**src/rtl/midi_rx_fifo.sv**
```systemverilog
// MIDI IN UART receiver: synchronised line, 3-sample majority vote per bit,
// receive FIFO with sticky overrun / framing-error flags and a level interrupt.
module midi_rx_fifo #(
    parameter int CLKS_PER_BIT = 256,
    parameter int DATA_BITS    = 8,
    parameter int FIFO_DEPTH   = 4,
    localparam int MID = CLKS_PER_BIT / 2,
    localparam int CW  = $clog2(FIFO_DEPTH) + 1
) (
    input  logic                 clk,
    input  logic                 reset,
    input  logic                 midi_in,
    input  logic                 bus_rd,
    input  logic                 err_clr,
    output logic [DATA_BITS-1:0] bus_dat,
    output logic                 irq,
    output logic [CW-1:0]        rx_count,
    output logic                 overrun,
    output logic                 frame_err
);
    localparam int TW = $clog2(CLKS_PER_BIT);
    localparam int BW = $clog2(DATA_BITS + 2);
    localparam int PW = $clog2(FIFO_DEPTH);

    localparam logic [TW-1:0] T_A         = TW'(MID - 1);
    localparam logic [TW-1:0] T_B         = TW'(MID);
    localparam logic [TW-1:0] T_C         = TW'(MID + 1);
    localparam logic [TW-1:0] T_LAST      = TW'(CLKS_PER_BIT - 1);
    localparam logic [BW-1:0] B_LAST_DATA = BW'(DATA_BITS);
    localparam logic [CW-1:0] C_FULL      = CW'(FIFO_DEPTH);

    typedef enum logic [1:0] {IDLE, START, DATA, STOP} state_t;

    // ------------------------------------------------------------------
    // Line synchroniser and start-edge detection
    // ------------------------------------------------------------------
    logic [1:0] sync_reg;
    logic [1:0] vld_reg;
    logic       line_prev_reg;
    logic       armed_reg;
    logic       line_s;
    logic       start_edge;

    assign line_s = sync_reg[1];

    // vld_reg tracks when sync_reg holds real line samples after reset, so a
    // line that is already low coming out of reset must first be seen high.
    always_ff @(posedge clk) begin
        if (reset) begin
            sync_reg      <= 2'b11;
            vld_reg       <= 2'b00;
            line_prev_reg <= 1'b1;
            armed_reg     <= 1'b0;
        end else begin
            sync_reg      <= {sync_reg[0], midi_in};
            vld_reg       <= {vld_reg[0], 1'b1};
            line_prev_reg <= line_s;
            armed_reg     <= armed_reg | (vld_reg[1] & line_s);
        end
    end

    assign start_edge = armed_reg & line_prev_reg & ~line_s;

    // ------------------------------------------------------------------
    // Bit timer, majority vote and receive state machine
    // ------------------------------------------------------------------
    state_t               state_reg;
    logic [TW-1:0]        timer_reg;
    logic [BW-1:0]        bit_idx_reg;
    logic                 samp_a_reg;
    logic                 samp_b_reg;
    logic [DATA_BITS-1:0] rx_sr_reg;

    logic vote_edge;
    logic timer_wrap;
    logic vote;
    logic push_req;
    logic ferr_set;

    // The third sample is the live line at timer MID+1, so the decision lands
    // on the edge where the timer enters MID+2.
    assign vote_edge  = (timer_reg == T_C);
    assign timer_wrap = (timer_reg == T_LAST);
    assign vote       = (samp_a_reg & samp_b_reg) | ((samp_a_reg ^ samp_b_reg) & line_s);
    assign push_req   = (state_reg == STOP) & vote_edge & vote;
    assign ferr_set   = (state_reg == STOP) & vote_edge & ~vote;

    always_ff @(posedge clk) begin
        if (reset) begin
            state_reg   <= IDLE;
            timer_reg   <= '0;
            bit_idx_reg <= '0;
            samp_a_reg  <= 1'b1;
            samp_b_reg  <= 1'b1;
            rx_sr_reg   <= '0;
        end else begin
            if (state_reg != IDLE) begin
                timer_reg <= timer_wrap ? '0 : timer_reg + TW'(1);
                if (timer_reg == T_A) samp_a_reg <= line_s;
                if (timer_reg == T_B) samp_b_reg <= line_s;
            end
            case (state_reg)
                IDLE: begin
                    timer_reg   <= '0;
                    bit_idx_reg <= '0;
                    if (start_edge) state_reg <= START;
                end
                START: begin
                    if (vote_edge && vote) begin
                        state_reg <= IDLE;
                        timer_reg <= '0;
                    end else if (timer_wrap) begin
                        state_reg   <= DATA;
                        bit_idx_reg <= BW'(1);
                    end
                end
                DATA: begin
                    if (vote_edge) rx_sr_reg <= {vote, rx_sr_reg[DATA_BITS-1:1]};
                    if (timer_wrap) begin
                        bit_idx_reg <= bit_idx_reg + BW'(1);
                        if (bit_idx_reg == B_LAST_DATA) state_reg <= STOP;
                    end
                end
                STOP: begin
                    // Leave half a bit early so a back-to-back start edge is caught.
                    if (vote_edge) begin
                        state_reg <= IDLE;
                        timer_reg <= '0;
                    end
                end
                default: state_reg <= IDLE;
            endcase
        end
    end

    // ------------------------------------------------------------------
    // Receive FIFO
    // ------------------------------------------------------------------
    logic [DATA_BITS-1:0] mem [FIFO_DEPTH];
    logic [PW-1:0]        rd_ptr_reg;
    logic [PW-1:0]        wr_ptr_reg;
    logic [PW-1:0]        rd_ptr_next;
    logic [CW-1:0]        count_reg;
    logic [CW-1:0]        count_next;
    logic [DATA_BITS-1:0] bus_dat_reg;
    logic [DATA_BITS-1:0] bus_dat_next;
    logic                 irq_reg;
    logic                 overrun_reg;
    logic                 frame_err_reg;

    logic fifo_empty;
    logic fifo_full;
    logic pop;
    logic push;
    logic ovr_set;

    assign fifo_empty = (count_reg == '0);
    assign fifo_full  = (count_reg == C_FULL);
    assign pop        = bus_rd & ~fifo_empty;
    assign push       = push_req & (~fifo_full | pop);
    assign ovr_set    = push_req & fifo_full & ~pop;

    // Registered head: when the new head is the entry being written this
    // cycle, bypass the array and take the incoming byte directly.
    always_comb begin
        rd_ptr_next  = rd_ptr_reg + PW'(pop);
        count_next   = count_reg + CW'(push) - CW'(pop);
        bus_dat_next = '0;
        if (count_next != '0) begin
            if (push && (wr_ptr_reg == rd_ptr_next)) bus_dat_next = rx_sr_reg;
            else                                     bus_dat_next = mem[rd_ptr_next];
        end
    end

    always_ff @(posedge clk) begin
        if (push) mem[wr_ptr_reg] <= rx_sr_reg;
    end

    always_ff @(posedge clk) begin
        if (reset) begin
            rd_ptr_reg    <= '0;
            wr_ptr_reg    <= '0;
            count_reg     <= '0;
            irq_reg       <= 1'b0;
            bus_dat_reg   <= '0;
            overrun_reg   <= 1'b0;
            frame_err_reg <= 1'b0;
        end else begin
            rd_ptr_reg    <= rd_ptr_next;
            if (push) wr_ptr_reg <= wr_ptr_reg + PW'(1);
            count_reg     <= count_next;
            irq_reg       <= (count_next != '0);
            bus_dat_reg   <= bus_dat_next;
            // A set in the same cycle as err_clr wins.
            overrun_reg   <= ovr_set | (overrun_reg & ~err_clr);
            frame_err_reg <= ferr_set | (frame_err_reg & ~err_clr);
        end
    end

    assign bus_dat   = bus_dat_reg;
    assign irq       = irq_reg;
    assign rx_count  = count_reg;
    assign overrun   = overrun_reg;
    assign frame_err = frame_err_reg;

endmodule

```
**config.mk**
```make
export PLATFORM = asap7
export DESIGN_NAME = midi_rx_fifo
export DESIGN_NICKNAME = d
export VERILOG_FILES = /design/src/rtl/midi_rx_fifo.sv
export SDC_FILE = /design/constraint.sdc
export NUM_CORES = 1
export LEC_CHECK = 0
export CORE_MARGIN = 3
export CORE_UTILIZATION = 45
export CORNER = WC
export DETAILED_ROUTE_END_ITERATION = 8
export DONT_BUFFER_PORTS = 1
export GPL_ROUTABILITY_DRIVEN = 0
export PLACE_DENSITY = 0.62
export SKIP_LAST_GASP = 1
export SLEW_MARGIN = 20
export SYNTH_ARGS = -nofsm -noshare
export SYNTH_HDL_FRONTEND = slang
export SYNTH_SLANG_ARGS = --single-unit
```
**constraint.sdc**
```tcl
# times in ps, capacitances in fF
create_clock -name clk -period 1580 [get_ports clk]
set_input_delay 79 -clock clk [delete_from_list [all_inputs] [get_ports clk]]
set_output_delay 79 -clock clk [all_outputs]
set_load 0.5 [all_outputs]
```
==> reports/qor.yml, run 1 <==
setup_path:
  critPathKind: "reg -> reg"
  arrival_ps: 803
  cp-end-kind: "flop"
  cpPeakStageDelay_ps: 151
  critPathMaxFanout: 16
  cpMostUsedCell: "NOR2x1"
  cp.required_ps: 1648
  path_cells: "OR3x1 > NOR2x1 > AND5x1 > NOR2x1 > OR2x2 > FAx1 > XNOR2x2 > XNOR2x2 > AND2x2 > NOR2x1 > OA211x2 > AOI221x1"
  start_kind: "flop"
  crit_buf_inv: 0
  slowest_stage: "DFFHQNx1"
  path_delay_family: "simple AND/OR/NAND/NOR gates"
timing:
  setup_viol: 0
  worst_slew_pin_slew_ps: 218
  hold_viol_final: 0
  fmax_ghz: 1.36
  layout_min_cycle_time_ps: 735
  fin_tns_setup_ps: 0
  skew_ps: 6.27
  drv_slew: 0
  period_share: 0.465
  relSlewSlack: 0.320
  rsz0062_at_grt: "false"
global_routing:
  grt_max_degree: 23
  grt_pass1_vias: 3072
  grt_util_m4: 0.0109
  top_usage_layer: "M2"
  grtUsagem2: 0.0902
  grt_overflow_total: 0
  grt_pass1_wl_um: 1540
  grtUsagem3: 0.0747
  grt.total_usage: 0.0393
synth:
  synth_xor_xnor_area_share: 0.0253
  synthAdderAreaFrac: 0.00587
  yosysWarnings: 1
  avgSynthCellArea_um2: 0.134
  ys_types: 29
  async_flop_share: 0
  ys_seq_area_frac: 0.408
  synthCells: 427
  synth_comb_area_leader: "simple AND/OR/NAND/NOR gates"
  synth-simple-area-share: 0.253
  syn-num-nets: 433
  netlist_area_um2: 57.1
  synth_compound_gate_area_share: 0.225
  ys_ff_latch: 80
  ys.flop_type: "DFFHQNx1"
cts:
  clk_latency_ps: 92
  htreeDepth: 3
  cts_resized: 0
  clockBufferDepth: 2
  clkSinkCount: 80
  cts_hold_buf: 3
  cts_tree: "done"
  clockRootBuffer: "BUFx4"
  clkSlewWorstSetupHoldPaths_ps: 35
  numCtsBuffers: 9
  cts_setup_buffers: 0
layout:
  nets: 409
  layout.cells.most_common_list: "DFFHQNx1 (80), AOI21x1 (48), AND2x2 (43), AND3x1 (37), INVx1 (36)"
  regMostFlops: "mem"
  syn_to_final_growth_pct: 1.84
  layout-drive-gt1-share: 0.241
  stdcell_count: 486
  largest_reg_flops: 32
  antennaDiodeCount: 0
  layout_commonest_cell: "DFFHQNx1"
power:
  max-vdd-ir-drop_uv: 1640
  p_sw_mw: 0.0361
  p_per_area_nw_per_um2: 2010
  p_leak_nw: 714
  p_int_mw: 0.0801
  p_clk_frac: 0.232
  power_frac_comb: 0.270
  pwr-share-seq: 0.499
  p_sw_frac: 0.309
drt:
  antenna_left: 0
  routedWlPerCell_um: 1.97
  via_count: 3420
  m2_length_um: 429
  remaining_drc_errors: 0
  vias_per_cell: 7.04
  route.m4.wl_um: 41
  wirelength_um: 959
  first_iter_violations: 57
  drt_first_pass_iters: 2
  m3_length_um: 455
flow_run:
  maxCapViolations: 0
status:
  status: "finished clean"
placed_design:
  port_buffers: 0
  dp.cells: 469
  hpwl_um: 695
worst_hold_path:
  hold_path.class: "in -> reg"
floorplan:
  die-area_um2: 298
  die_h_um: 17.3
  placementRows: 40
  die_x_um: 17.3
  ios: 19
  start_util: 0.471
  core_area_um2: 121
[layer usage]
layer / up-vias / part of all wire
M1: 1395 / -
M2: 1912 / 0.45
M3: 82 / 0.47
M4: 29 / 0.043
M5: 2 / 0.033
M6: 0 / 0
M7: - / 0
[logic make-up after synthesis]
kind of cell    Yosys count
compound gates          102
xor+xnor                  9
fa+ha+maj                 2
buf+inv                  76
flops                    80
simple gates            158
[cells in the mapped netlist, types with 3 or more instances]
| cell type | n | share of area |
|---|---|---|
| AND2x2 | 43 | 0.066 |
| AND3x1 | 37 | 0.057 |
| AND4x1 | 3 | 0.0054 |
| AO21x1 | 10 | 0.015 |
| AOI211x1 | 10 | 0.031 |
| AOI21x1 | 48 | 0.098 |
| AOI221x1 | 8 | 0.029 |
| BUFx2 | 35 | 0.045 |
| BUFx3 | 3 | 0.0046 |
| DFFHQNx1 | 80 | 0.41 |
| INVx1 | 36 | 0.028 |
| NAND2x1 | 23 | 0.035 |
| NOR2x1 | 11 | 0.017 |
| OA211x2 | 12 | 0.025 |
| OA21x2 | 5 | 0.0089 |
| OAI21x1 | 7 | 0.014 |
| OR2x2 | 9 | 0.014 |
| OR3x1 | 14 | 0.021 |
| OR4x1 | 7 | 0.013 |
| OR5x1 | 6 | 0.012 |
| XNOR2x2 | 7 | 0.020 |
[power groups by stage]
stage                     Combinational [mW]  Clock (mW)  Sequential (mW)
after floorplan                       0.0319           0           0.0593
after global placement                0.0317           0           0.0602
after detailed placement              0.0319           0           0.0603
after CTS                             0.0323      0.0277           0.0583
after global routing                  0.0338      0.0293           0.0585
final                                 0.0315      0.0271           0.0583
[cell type report]
class                           instances  area (µm²)
Timing Repair Buffer                    5       0.365
Sequential cell                        80        23.3
Clock buffer                           14        1.46
Fill cell                             626        63.1
Inverter                               36        1.57
Tap cell                               80        2.33
Multi-Input combinational cell        271        29.1
[worst reg2reg max path, stage delays in order, from the launching register on]
cell and delay [ps]:
DFFHQNx1 151, OR3x1 92, NOR2x1 23, AND5x1 68
NOR2x1 29, OR2x2 43, FAx1 35, XNOR2x2 64
XNOR2x2 43, AND2x2 32, NOR2x1 16, OA211x2 82
AOI221x1 34
[metrics by stage]
step	setup WS (ps)	total power, mW	hold slack (ps)	util	area [µm²]
floorplan	895	0.0912	67.4	-	57.1
global placement	862	0.0919	72.4	0.466	56.5
detailed placement	848	0.0922	72.1	0.466	56.5
CTS	841	0.118	15.2	0.480	58.2
global route	815	0.122	10.7	0.480	58.2
finish	845	0.117	19.0	0.480	58.2
[path summary, 6_finish.rpt]
kind / slack [ps] / cells past startpoint / to / start
worst max-delay path: 845 / 12 / bus_dat[3] / state_reg[0]
worst min-delay path: 19 / 2 / sync_reg[0] / midi_in
worst max register to register: 845 / 12 / bus_dat[3] / state_reg[0]
worst min register to register: 68 / 1 / sync_reg[1] / sync_reg[0]
(Power assumes the default switching activity.)
==> run 2: changes to the inputs <==
ABC_AREA = 1   (was not set)
PLACE_DENSITY = 0.64   (was 0.62)
clock period = 670 ps   (was 1580 ps; I/O delays follow)
==> run 2 against run 1 <==
  * Critical path depth increased by 2
  * First-iteration DRC count is 19% higher
  * Fmax is 21% higher
  * Critical path type unchanged
  * Global-route usage up 0.084 points
  * Die area increased by 0.17%
  * Clock skew grew 0.28 ps
  * Sequential power increased by 140%
  * Largest cell class unchanged
  * Power rose to 3.2 times the previous value
  * Utilization rose by 2.8 points
==> reports/qor.yml, run 2 <==
layout:
  layout-drive-gt1-share: 0.218  # -0.0230
  nets: 469  # +15%
  layout_commonest_cell: "NOR2x1"
  regMostFlops: "mem"
  layout.cells.most_common_list: "NOR2x1 (87), DFFHQNx1 (80), AO21x1 (64), INVx1 (48), AOI21x1 (22)"
  antennaDiodeCount: 0  # unchanged
  largest_reg_flops: 32  # unchanged
  syn_to_final_growth_pct: 7.51
  multi_input_area_um2: 30.2  # +3.6%
  fill_cells: 643  # +2.7%
  seqCellArea_um2: 23.3  # unchanged
synth:
  synthCells: 452  # +5.9%
  avgSynthCellArea_um2: 0.127  # -5.3%
  ys_ff_latch: 80  # unchanged
  synth.most_common_cell: "NOR2x1"
  netlist_area_um2: 57.3  # +0.26%
  ys.flop_type: "DFFHQNx1"
  yosysWarnings: 1  # unchanged
  synth_area_leader_cell: "DFFHQNx1"
  synthTopCellsByArea: "DFFHQNx1 (41%), NOR2x1 (13%), AO21x1 (9.8%), AOI21x1 (4.5%), INVx1 (3.7%)"
  synthTopCellsByCount: "NOR2x1 (87), DFFHQNx1 (80), AO21x1 (64), INVx1 (48), AOI21x1 (22)"
  async_flop_share: 0  # unchanged
  synth_top_area_frac: 0.407  # -0.00104
  syn-num-nets: 458  # +5.8%
  ys_seq_area_frac: 0.407  # -0.00104
  ys_types: 29  # unchanged
setup_path:
  cpPeakStageDelay_ps: 99  # -52 ps
  reg2reg_from: "timer_reg[0]"
  slowest_stage: "DFFHQNx1"
  critPathMaxFanout: 9  # -7
  critPathKind: "reg -> reg"
  cp-startpoint: "timer_reg[0]"
  path_cells: "INVx2 > NAND2x1 > NOR2x1 > NAND2x2 > NOR3x2 > OR2x2 > NAND2x1 > NAND2x1 > FAx1 > INVx1 > AO21x1 > INVx1 > AOI21x1 > NOR2x1"
  cp.required_ps: 755  # -893 ps
  start_kind: "flop"
  crit_buf_inv: 3  # +3
  arrival_ps: 695  # -108 ps
  path_delay_family: "simple AND/OR/NAND/NOR gates"
  cpMostUsedCell: "NAND2x1"
  cp-end-kind: "flop"
timing:
  worst_slew_pin_slew_ps: 225  # +7.48 ps
  setup_viol: 0  # unchanged
  rsz0062_at_grt: "false"
  fmax_ghz: 1.64  # +21%
  layout_min_cycle_time_ps: 610  # -126 ps
  skew_ps: 6.56  # +0.284 ps
  drv_slew: 0  # unchanged
  relSlewSlack: 0.297  # -0.0234
  hold_viol_final: 0  # unchanged
  setup_slack_ps: 60.3  # -784 ps
  fin_tns_setup_ps: 0  # unchanged
  period_share: 0.910  # +0.445
floorplan:
  die-area_um2: 299  # +0.17%
  placementRows: 40  # unchanged
  die_x_um: 17.3  # about the same
  die_h_um: 17.3  # about the same
  start_util: 0.472  # +0.00120
  ios: 19  # unchanged
  core_area_um2: 121  # unchanged
cts:
  cts_setup_buffers: 0  # unchanged
  clockBufferDepth: 2  # unchanged
  clkSinkCount: 80  # unchanged
  cts_resized: 0  # unchanged
  htreeDepth: 3  # unchanged
  cts_tree: "done"
  numCtsBuffers: 9  # unchanged
  clockRootBuffer: "BUFx4"
  clkSlewWorstSetupHoldPaths_ps: 36  # about the same
  clk_latency_ps: 93  # about the same
drt:
  top_layer: "M5"
  m3_length_um: 426  # -6.4%
  first_iter_violations: 68  # +19%
  drt_first_pass_iters: 2  # unchanged
  antenna_left: 0  # unchanged
  wirelength_um: 963  # +0.42%
  routedWlPerCell_um: 1.76  # -11%
  via_count: 3543  # +3.6%
  route.m4.wl_um: 56  # +37%
  remaining_drc_errors: 0  # unchanged
  vias_per_cell: 6.48  # -8.0%
  m2_length_um: 456  # +6.3%
worst_hold_path:
  hold_path.class: "in -> reg"
  min_from: "bus_rd"
placed_design:
  port_buffers: 0  # unchanged
  hpwl_um: 687  # -1.3%
  pre_cts_ws_ps: 63.6  # -784 ps
global_routing:
  grt_pass1_wl_um: 1560  # +1.4%
  grt_pass1_vias: 3239  # +5.4%
  grt_max_degree: 21  # -8.7%
  grt_overflow_total: 0  # unchanged
  grt.total_usage: 0.0401  # +0.000843
power:
  power_mw: 0.379  # +220%
  p_leak_nw: 739  # +3.6%
  p_per_area_nw_per_um2: 6150  # +210%
  max-vdd-ir-drop_uv: 3740  # +130%
flow_run:
  maxCapViolations: 0  # unchanged
status:
  status: "finished clean"
-- run 2: changes by cell type after synthesis, moves of 12 or more --
cell | before | now
AND3x1 | 37 | 12
INVx1 | 36 | 48
AOI21x1 | 48 | 22
BUFx2 | 35 | 11
AND2x2 | 43 | 10
OA211x2 | 12 | 0
AO21x1 | 10 | 64
NOR2x1 | 11 | 87
-- run 2: path summary, 6_finish.rpt --
| path | end | slack, ps | cells past startpoint |
|---|---|---|---|
| setup / recovery | bus_dat[0] | 60 | 14 |
| hold / removal | rx_count[0] | 15 | 4 |
| setup reg to reg | bus_dat[0] | 60 | 14 |
| hold reg to reg | sync_reg[1] | 69 | 1 |
-- run 2: area by class of cell --
type | instances | share of cell area
multi-input cells | 301 | 0.490
flip-flops and latches | 80 | 0.379
inverters | 54 | 0.0400
well taps | 80 | 0.0379
clock buffers | 14 | 0.0279
repair buffers | 17 | 0.0244
clock inverters | 1 | 0.00118
-- run 2: report_power, final --
group          leakage, nW  internal [mW]  switching, mW
Combinational          469         0.0714         0.0914
Clock                 31.5         0.0372         0.0361
Sequential             239          0.133        0.00860
-- run 2: layer usage --
| metal | vias to the layer above | track usage |
|---|---|---|
| M1 | 1459 | - |
| M2 | 1951 | 0.0986 |
| M3 | 112 | 0.0717 |
| M4 | 21 | 0.0114 |
| M5 | 0 | 0.0140 |
| M6 | 0 | 0 |
| M7 | - | 0 |
-- run 2: logic make-up (layout without fill, tap and decap cells) --
logic type	Yosys count	in the layout	synth area share
flops	80	80	0.407
fa+ha+maj	2	2	0.00586
buf+inv	71	86	0.0662
simple gates	177	177	0.299
xor+xnor	12	12	0.0339
compound gates	110	110	0.188
-- run 2: worst register-to-register path: stages, from the launching register on --
cell	delay, ps
DFFHQNx1	99
INVx2	26
NAND2x1	23
NOR2x1	27
NAND2x2	38
NOR3x2	39
OR2x2	50
NAND2x1	31
NAND2x1	23
FAx1	65
INVx1	29
AO21x1	33
INVx1	15
AOI21x1	70
NOR2x1	35
-- run 2: through the flow --
stage / hold slack [ps] / instance area, µm² / util / std cells
global route: 11.1 / 61.6 / 0.508 / 547
floorplan: 49.9 / 57.3 / - / 452
finish: 14.8 / 61.6 / 0.508 / 547
detailed placement: 29.0 / 58.6 / 0.483 / 520
CTS: 2.38 / 60.9 / 0.502 / 542
global placement: 27.6 / 58.6 / 0.483 / 520
-- run 2: repair_timing --
| item | in CTS | in global routing |
|---|---|---|
| hold buffers | 7 | 1 |
| hold endpoints to repair | 29 | 1 |
| setup endpoints to repair | 0 | 0 |
